==> src/rtl/fetch_queue.sv <==
// rtl/fetch_queue.sv - show-ahead instruction queue between fetch and decode
//
// Ports:
//   clk_i        rising-edge clock
//   reset_i      synchronous active-high reset (beats kill, enqueue, dequeue)
//   kill_i       flush: empties the queue on the next edge, same-cycle traffic ignored
//   enq_valid_i  fetch presents {enq_pc_i, enq_inst_i}
//   enq_ready_o  queue can accept an entry this cycle (not full)
//   stall_IF_o   back-pressure to fetch, the inverse of enq_ready_o
//   deq_valid_o  head entry is valid; deq_pc_o / deq_inst_o show it (0 when empty)
//   deq_ready_i  decode consumes the head entry
//   count_o      current occupancy, 0..DEPTH

module fetch_queue #(
    parameter int DEPTH    = 4,
    parameter int ADDR_LEN = 32,
    parameter int INSN_LEN = 32
) (
    input  logic                      clk_i,
    input  logic                      reset_i,
    input  logic                      kill_i,

    input  logic                      enq_valid_i,
    input  logic [ADDR_LEN-1:0]       enq_pc_i,
    input  logic [INSN_LEN-1:0]       enq_inst_i,
    output logic                      enq_ready_o,
    output logic                      stall_IF_o,

    output logic                      deq_valid_o,
    output logic [ADDR_LEN-1:0]       deq_pc_o,
    output logic [INSN_LEN-1:0]       deq_inst_o,
    input  logic                      deq_ready_i,

    output logic [$clog2(DEPTH):0]    count_o
);

    localparam int PTR_W = $clog2(DEPTH);
    localparam int CNT_W = PTR_W + 1;

    localparam logic [CNT_W-1:0] CNT_FULL = CNT_W'(DEPTH);
    localparam logic [CNT_W-1:0] CNT_ONE  = CNT_W'(1);
    localparam logic [PTR_W-1:0] PTR_ONE  = PTR_W'(1);

    // ------------------------------------------------------------------
    // State
    // ------------------------------------------------------------------
    logic [PTR_W-1:0]    head_q, head_d;
    logic [PTR_W-1:0]    tail_q, tail_d;
    logic [CNT_W-1:0]    count_q, count_d;

    logic [ADDR_LEN-1:0] pc_mem_q   [DEPTH];
    logic [INSN_LEN-1:0] inst_mem_q [DEPTH];

    // ------------------------------------------------------------------
    // Handshake decode
    // ------------------------------------------------------------------
    logic not_full;
    logic not_empty;
    logic enq_fire;
    logic deq_fire;

    // Both flags come only from the registered count, so a dequeue in the
    // same cycle never opens a slot for a full queue until the next edge.
    assign not_full  = (count_q != CNT_FULL);
    assign not_empty = (count_q != '0);

    assign enq_fire = enq_valid_i && not_full  && !kill_i;
    assign deq_fire = not_empty   && deq_ready_i && !kill_i;

    // ------------------------------------------------------------------
    // Next-state logic
    // ------------------------------------------------------------------
    // DEPTH is a power of two, so the pointers wrap naturally at PTR_W bits.
    always_comb begin
        head_d  = head_q;
        tail_d  = tail_q;
        count_d = count_q;

        if (kill_i) begin
            head_d  = '0;
            tail_d  = '0;
            count_d = '0;
        end else begin
            if (enq_fire) begin
                tail_d = tail_q + PTR_ONE;
            end
            if (deq_fire) begin
                head_d = head_q + PTR_ONE;
            end
            case ({enq_fire, deq_fire})
                2'b10:   count_d = count_q + CNT_ONE;
                2'b01:   count_d = count_q - CNT_ONE;
                default: count_d = count_q;
            endcase
        end
    end

    // ------------------------------------------------------------------
    // Pointer / count registers
    // ------------------------------------------------------------------
    always_ff @(posedge clk_i) begin
        if (reset_i) begin
            head_q  <= '0;
            tail_q  <= '0;
            count_q <= '0;
        end else begin
            head_q  <= head_d;
            tail_q  <= tail_d;
            count_q <= count_d;
        end
    end

    // ------------------------------------------------------------------
    // Storage: no reset, contents only matter between head and tail.
    // A kill or reset only moves the pointers; stale data stays behind.
    // ------------------------------------------------------------------
    always_ff @(posedge clk_i) begin
        if (!reset_i && enq_fire) begin
            pc_mem_q[tail_q]   <= enq_pc_i;
            inst_mem_q[tail_q] <= enq_inst_i;
        end
    end

    // ------------------------------------------------------------------
    // Outputs
    // ------------------------------------------------------------------
    assign enq_ready_o = not_full;
    assign stall_IF_o  = !not_full;
    assign deq_valid_o = not_empty;
    assign count_o     = count_q;

    // Head data is read straight from storage (show-ahead) but forced to
    // zero when empty so decode never sees a stale entry.
    assign deq_pc_o   = not_empty ? pc_mem_q[head_q]   : '0;
    assign deq_inst_o = not_empty ? inst_mem_q[head_q] : '0;

endmodule
==> config.mk <==
export PLATFORM = asap7
export DESIGN_NAME = fetch_queue
export DESIGN_NICKNAME = d
export VERILOG_FILES = /design/src/rtl/fetch_queue.sv
export SDC_FILE = /design/constraint.sdc
export NUM_CORES = 1
export LEC_CHECK = 0
export ABC_CLOCK_PERIOD_IN_PS = 390
export BUFFER_PORTS_ARGS = -buffer_cell BUFx2_ASAP7_75t_R
export CAP_MARGIN = 20
export CORE_ASPECT_RATIO = 1.75
export CORE_MARGIN = 1.5
export CORE_UTILIZATION = 40
export CORNER = BC
export DETAILED_ROUTE_END_ITERATION = 16
export PLACE_DENSITY = 0.69
export SLEW_MARGIN = 20
export SYNTH_ARGS = -nofsm -noshare
export SYNTH_HDL_FRONTEND = slang
export SYNTH_SLANG_ARGS = --single-unit
==> constraint.sdc <==
# times in ps, capacitances in fF
create_clock -name clk_i -period 390 [get_ports clk_i]
set_clock_uncertainty 20 [all_clocks]
set_input_delay 39 -clock clk_i [delete_from_list [all_inputs] [get_ports clk_i]]
set_output_delay 39 -clock clk_i [all_outputs]
set_load 1 [all_outputs]
# --- Word-level counts from Yosys, hierarchy flattened ---
# Memory sizes are Yosys's and may differ from the RTL's. A register that Yosys moved wholly into a read port is not among the register bits.
# Cells that the tools add are included.
word_totals:
  ramBits: 256
  register_bits: 7
  latch_bits: 0
  elab_cells: 32
  input_bits: 69
  memories: 2
  output_inout_bits: 70
  romBits: 0
op_classes:
  n_shift: 0
  n_bitwise: 0
  n_eq_ne: 3
  mul: 0
  magnitude_cmp: 0
  n_reduce_logical: 11
  div: 0
  muxes: 9
  n_addsub: 4
memory_table:
  columns: ["name", "words", "width", "rd", "rd_ports_with_merged_regs", "write_ports", "line_no", "source"]
  rows:
  - ["inst_mem_q", 4, 32, 1, 1, 1, "52", "logic [INSN_LEN-1:0] inst_mem_q [DEPTH];"]
  - ["pc_mem_q", 4, 32, 1, 1, 1, "51", "logic [ADDR_LEN-1:0] pc_mem_q [DEPTH];"]
op_table:
  columns: ["operator", "count"]
  rows:
  - ["2-to-1 mux 32 bit", 2]
  - ["2-to-1 mux 2 bit", 4]
  - ["one-hot mux 3 bit (2 select lines)", 1]
  - ["logical AND 1 bit", 5]
  - ["adder 2 x 1 -> 2 bit, second input constant", 2]
  - ["adder 3 x 1 -> 3 bit, second input constant", 1]
  - ["zero test 1 bit", 3]
  - ["!= test 3 bit, second input constant", 1]
  - ["nonzero test 3 bit", 1]
  - ["subtractor 3 x 1 -> 3 bit, second input constant", 1]
  - ["== test 2 x 1 -> 1 bit, second input constant", 1]
  - ["== test 2 bit, second input constant", 1]
  - ["2-to-1 mux 1 bit", 2]
  - ["nonzero test 2 bit", 1]
  - ["OR reduction 2 bit", 1]

# --- Depth between registers and ports, before layout ---
# Gate-level depths: netlist of run 1.
logic_depth:
  word_depth: 6
  mapped_depth: 8
  mapped_depth_nobuf: 4

# --- Worst setup path after synthesis of run 1 ---
# Ideal clock, no wire load.
synth_timing:
  path_type: "register to output"
  startpoint: "reg with a tool-made name"
  endpoint: "out deq_inst_o[0]"
  required_time_ps: 331.0
  path_buffers: 3
  stages_incl_launch_ff: 7
  slack_ps: 181.8
  arrival_time_ps: 149.2
  cell_sequence: "DFFHQNx1 > BUFx2 > BUFx2 > BUFx2 > NAND2x1 > OA211x2 > OA21x2"
synth_lines:
  columns: ["element", "line_no", "source"]
  rows:
  - ["end, declared", "31", "output logic [INSN_LEN-1:0] deq_inst_o,"]

==> impl_metrics.yaml, run 1 <==
outcome:
  status: "complete, no violations"
clocking:
  cts_buffer_depth: 3
  cts-root-buf: "BUFx8"
  htreeDepth: 1
  cts_resized: 0
  clkLatencyLatePin_ps: 64
  cts_made_buffers: 14
  clk_pin_slew_ps: 17
  cts_tree: "done"
  clock-sinks: 265
global_routing:
  gr-usage-all-layers_pct: 9.35
  grt_pass1_wl_um: 7700
  grt_pass1_vias: 14400
  grt_max_degree: 130
  overflow: 0
worst_setup_path:
  critPathRequiredTime_ps: 331
  end_kind: "output pin"
  critical_path_class: "reg2out"
  worst_setup_path_start_kind: "register"
  crit_fanout: 50
  r2r_start: "count_o[0]"
  r2r_slack_ps: 104
  cp.arrival_ps: 293
hold_path:
  hp-start: "enq_inst_i[10]"
  hold_path.class: "in2reg"
layout:
  layout_common_cells: "BUFx2 (338), DFFHQNx1 (263), INVx1 (202), OA21x2 (198), NAND2x1 (131)"
  layout-drive-gt1-share_pct: 46.2
  diodes: 0
  layout_commonest_cell: "BUFx2"
  area_delta_synth_final_pct: 13.3
  finish.net_count: 1803
  finalNonFillerCells: 1955
  final_area_um2: 218
power:
  p_per_area_nw_per_um2: 12000
  ir_drop_v: 0.00804
  p_total_w: 0.00262
  power_leakage_nw: 139
floorplanning:
  die_w_um: 19.6
  rows: 107
  core-area_um2: 477
  io_pins: 139
  die_h_um: 32.0
  die_area_um2: 627
  start_util_pct: 40.3
placement:
  dpl.cell_count: 1733
  place.gp.congestion: 0.531
  placed_area_um2: 198
  dpl.hpwl_um: 2790
  port_buffers: 138
timing:
  fmax_mhz: 2840
  setup_viol: 0
  period_minus_slack_ps: 352
  rsz0062_at_grt: "no"
  finalCritPeriodShare_pct: 90.2
  max_slew.worst_pin.slew_ps: 176
  relSlewSlack_pct: 44.9
  hold_slack_ps: 4.29
  fin_setup_tns_ps: 0
  slew_violations: 0
  finalHoldViolations: 0
logic_synthesis:
  ys_seq_elements: 265
  synth-seq-area-share_pct: 40.2
  synth.distinct_cells: 29
  synth_warnings: 1
  syn_nets: 1585
  avgSynthCellArea_um2: 0.127
  syn_area_um2: 192
  synth_cells: 1516
detailed_routing:
  ant_nets: 0
  firstDrtPassIters: 4
  finalWirelength_um: 5080
  avgRoutedWirePerCell_um: 2.60
  drc: 0
  vias_per_cell: 7.85
  num_vias: 15300
  drtIter0Drc: 302
job:
  cap_violations: 0
final cells by class:
class                           instances  area, um^2
Clock inverter                          4       0.583
Fill cell                            2374         259
Clock buffer                           19        5.03
Inverter                              204        8.97
Multi-Input combinational cell        876        91.7
Sequential cell                       265        77.3
Tap cell                              214        6.24
Timing Repair Buffer                  373        28.2
Yosys cell counts, drive strengths merged:
master,count,share of area (%)
OR5,128,7.8
NAND3,1,0.083
OR3,1,0.045
NAND2,131,6.0
AND2,7,0.35
OR4,2,0.11
OA211,130,7.9
AND3,8,0.36
AOI21,65,3.9
OAI21,2,0.12
AOI221,1,0.11
AO211,1,0.12
INV,204,4.6
AND4,66,3.5
NOR3,1,0.083
BUF,171,7.7
OA21,198,11
XNOR2,2,0.17
NOR2,1,0.045
AO21,130,6.4
DFFHQN,265,40
OR2,1,0.045
path summary, 6_finish.rpt:
kind,end,cells past startpoint
min,inst_mem_q[3][10],4
min reg2reg,pc_mem_q[2][5],2
max reg2reg,inst_mem_q[3][11],5
max,deq_pc_o[19],4
layer usage:
| metal | share of wire (%) | track usage, % | vias to the layer above | wire length [um] |
|---|---|---|---|---|
| M4 | 11 | 1.98 | 108 | 580 |
| M7 | 0 | 0 | - | 0 |
| M2 | 33 | 19.7 | 8289 | 1700 |
| M6 | 0 | 0 | 0 | 0 |
| M5 | 2.4 | 1.81 | 0 | 121 |
| M3 | 53 | 21.3 | 1141 | 2690 |
| M1 | - | - | 5804 | - |
critical path, stage by stage (launching register included):
cell and delay (ps):
DFFHQNx3 83, BUFx6f 35, OA211x2 44, OA21x2 17, BUFx2 14
through the flow:
stage               setup WS (ps)  util (%)
global placement              116      41.5
finish                       38.2      45.7
detailed placement            114      41.5
CTS                          48.0      45.7
global route                 36.3      45.7
floorplan                     182         -
registers in the layout, summed over array words and instances (netlist names), named ones only:
name        count
count_o         3
tail_q          2
inst_mem_q    128
pc_mem_q      128
head_q          2
kinds of logic after synthesis:
family                 after synthesis  share of synthesized area [%]
AO/OA/AOI/OAI                      527                           29.0
buffers and inverters              375                           12.3
AND/OR/NAND/NOR                    347                           18.3
flip-flops                         265                           40.2
XOR/XNOR                             2                          0.167
power breakdown:
| group | leakage, nW | internal (W) | switching, W |
|---|---|---|---|
| Clock | 5.25 | 0.000367 | 0.000368 |
| Combinational | 91.3 | 0.000324 | 0.000228 |
| Sequential | 42.9 | 0.00124 | 0.0000952 |
| Total | 139 | 0.00193 | 0.000691 |
what timing repair did:
action | CTS | global route
setup buffers | 0 | 0
hold buffers | 199 | 0
endpoints found under the hold margin | 262 | 0
Note: power is estimated with default switching activity, not from simulation.
==> inputs of run 2 (changes only) <==
Settings changed: CORE_UTILIZATION 40 to 31, PLACE_DENSITY 0.69 to 0.45.
==> run 2 against run 1 <==
Against the previous run: the run now ends with negative hold slack unresolved; wire length grew 17%; final cell count grew 2.2%; flip-flop and latch count is the same; sequential share of layout area down 0.30 points; critical path type unchanged; critical endpoint is now deq_inst_o[1].
==> impl_metrics.yaml, run 2 (synthesized netlist as in run 1, its figures left out) <==
placement:
  place.gp.congestion: 0.524
  dpl.hpwl_um: 3180
  placed_area_um2: 199
  port_buffers: 138
global_routing:
  grt_pass1_vias: 14200
  overflow: 0
  grt_pass1_wl_um: 8650
  gr-usage-all-layers_pct: 8.76
  grt_max_degree: 114
timing:
  fin_setup_tns_ps: 0
  finalHoldViolations: 1
  slew_violations: 0
  setup_viol: 0
  period_minus_slack_ps: 357
  fmax_mhz: 2800
  relSlewSlack_pct: 49.6
  max_slew.worst_pin.slew_ps: 161
  finalCritPeriodShare_pct: 91.6
  rsz0062_at_grt: "no"
  hold_slack_ps: -0.386
clocking:
  cts_hold_buf: 208
  htreeDepth: 1
  cts_resized: 0
  clkLatencyLatePin_ps: 66
  clock-sinks: 265
  cts_buffer_depth: 3
  cts_setup_buffers: 0
  cts-root-buf: "BUFx8"
  clk_pin_slew_ps: 18
  cts_made_buffers: 15
  cts_tree: "done"
detailed_routing:
  drc: 0
  num_vias: 15600
  avgRoutedWirePerCell_um: 2.97
  ant_nets: 0
  drtIter0Drc: 328
  vias_per_cell: 7.79
  finalWirelength_um: 5940
  firstDrtPassIters: 5
worst_setup_path:
  worst_setup_path_start_kind: "register"
  critPathRequiredTime_ps: 331
  worstRegToRegCells: 6
  slowest_delay_ps: 99
  r2r_slack_ps: 94
  cp_slowest_cell: "DFFHQNx3"
  end_kind: "output pin"
  worst_r2r_endpoint: "inst_mem_q[0][9]"
  crit_fanout: 47
  crit_chain: "BUFx6f > NAND2x1 > OA211x2 > OA21x2 > BUFx2"
  r2r_start: "count_o[1]"
  critical_path_class: "reg2out"
  cp.arrival_ps: 298
layout:
  layout_commonest_cell: "BUFx2"
  finish.net_count: 1817
  diodes: 0
  layout-drive-gt1-share_pct: 46.6
  final_area_um2: 220
  layout_common_cells: "BUFx2 (349), DFFHQNx1 (263), INVx1 (202), OA21x2 (198), NAND2x1 (131)"
  fillers: 3097
  area_delta_synth_final_pct: 14.3
outcome:
  status: "complete, but fails checks"
  violations: "negative hold slack"
hold_path:
  hp-start: "reset_i"
  hold_path_end: "count_o[2]"
  holdPathStages: 3
  hold_path.class: "in2reg"
floorplanning:
  rows: 121
  die_h_um: 36.0
  start_util_pct: 31.3
  die_area_um2: 785
  die_w_um: 21.8
  core-area_um2: 614
  io_pins: 139
power:
  p_per_area_nw_per_um2: 12000
  p_total_w: 0.00264
  ir_drop_v: 0.00405
  power_leakage_nw: 141
job:
  cap_violations: 0
run 2: cell types whose count changed in the layout (fill, tap and decap cells not counted), sizes merged:
cell and change:
CKINVDC -1, BUF +15, INV +1
run 2: worst max path at each step:
stage	from	to	slack, ps
4_1_cts	register	deq_inst_o[2]	33
6_report	register	deq_inst_o[1]	33
3_5_place_dp	count_o[0]	pc_mem_q[2][7]	102
5_1_grt	register	deq_inst_o[1]	23
2_1_floorplan	register	deq_inst_o[0]	182
3_3_place_gp	count_o[0]	pc_mem_q[2][8]	105
run 2: per-layer routing:
layer / global-route usage [%] / wire, um
M7: 0 / 0
M6: 0 / 0
M5: 1.17 / 90
M4: 1.53 / 400
M3: 20.1 / 3160
M2: 19.2 / 2290
run 2: power by group:
part | total, W | internal [W] | leakage, nW | switching (W)
Sequential | 0.00133 | 0.00124 | 42.9 | 0.0000950
Clock | 0.000758 | 0.000372 | 5.27 | 0.000385
Combinational | 0.000555 | 0.000325 | 92.5 | 0.000230
Total | 0.00264 | 0.00193 | 141 | 0.000710
run 2: layout make-up:
class | count | area, um^2 | area share, %
Multi-Input combinational cell | 876 | 91.6 | 41.7
Tap cell | 242 | 7.06 | 3.21
Clock buffer | 21 | 5.18 | 2.35
Clock inverter | 4 | 0.321 | 0.146
Sequential cell | 265 | 77.3 | 35.2
Inverter | 204 | 8.95 | 4.07
Timing Repair Buffer | 386 | 29.4 | 13.4
run 2: per-stage QoR:
stage	cells	util (%)	hold WS, ps	worst slack, ps
final	1998	35.8	-0.386	32.9
after global routing	1998	35.8	0.897	23.3
after CTS	1998	35.8	0.114	32.6
after detailed placement	1765	32.5	25.8	102
after global placement	1765	32.5	25.8	105
after floorplan	1516	-	22.6	182
run 2: worst max-delay path: cells and delay by family (launching register included):
kind | cells | cell delay, ps
and+or+nand+nor | 1 | 12
DFF | 1 | 99
buffers and inverters | 2 | 56
AOI/OAI and AO/OA | 2 | 39
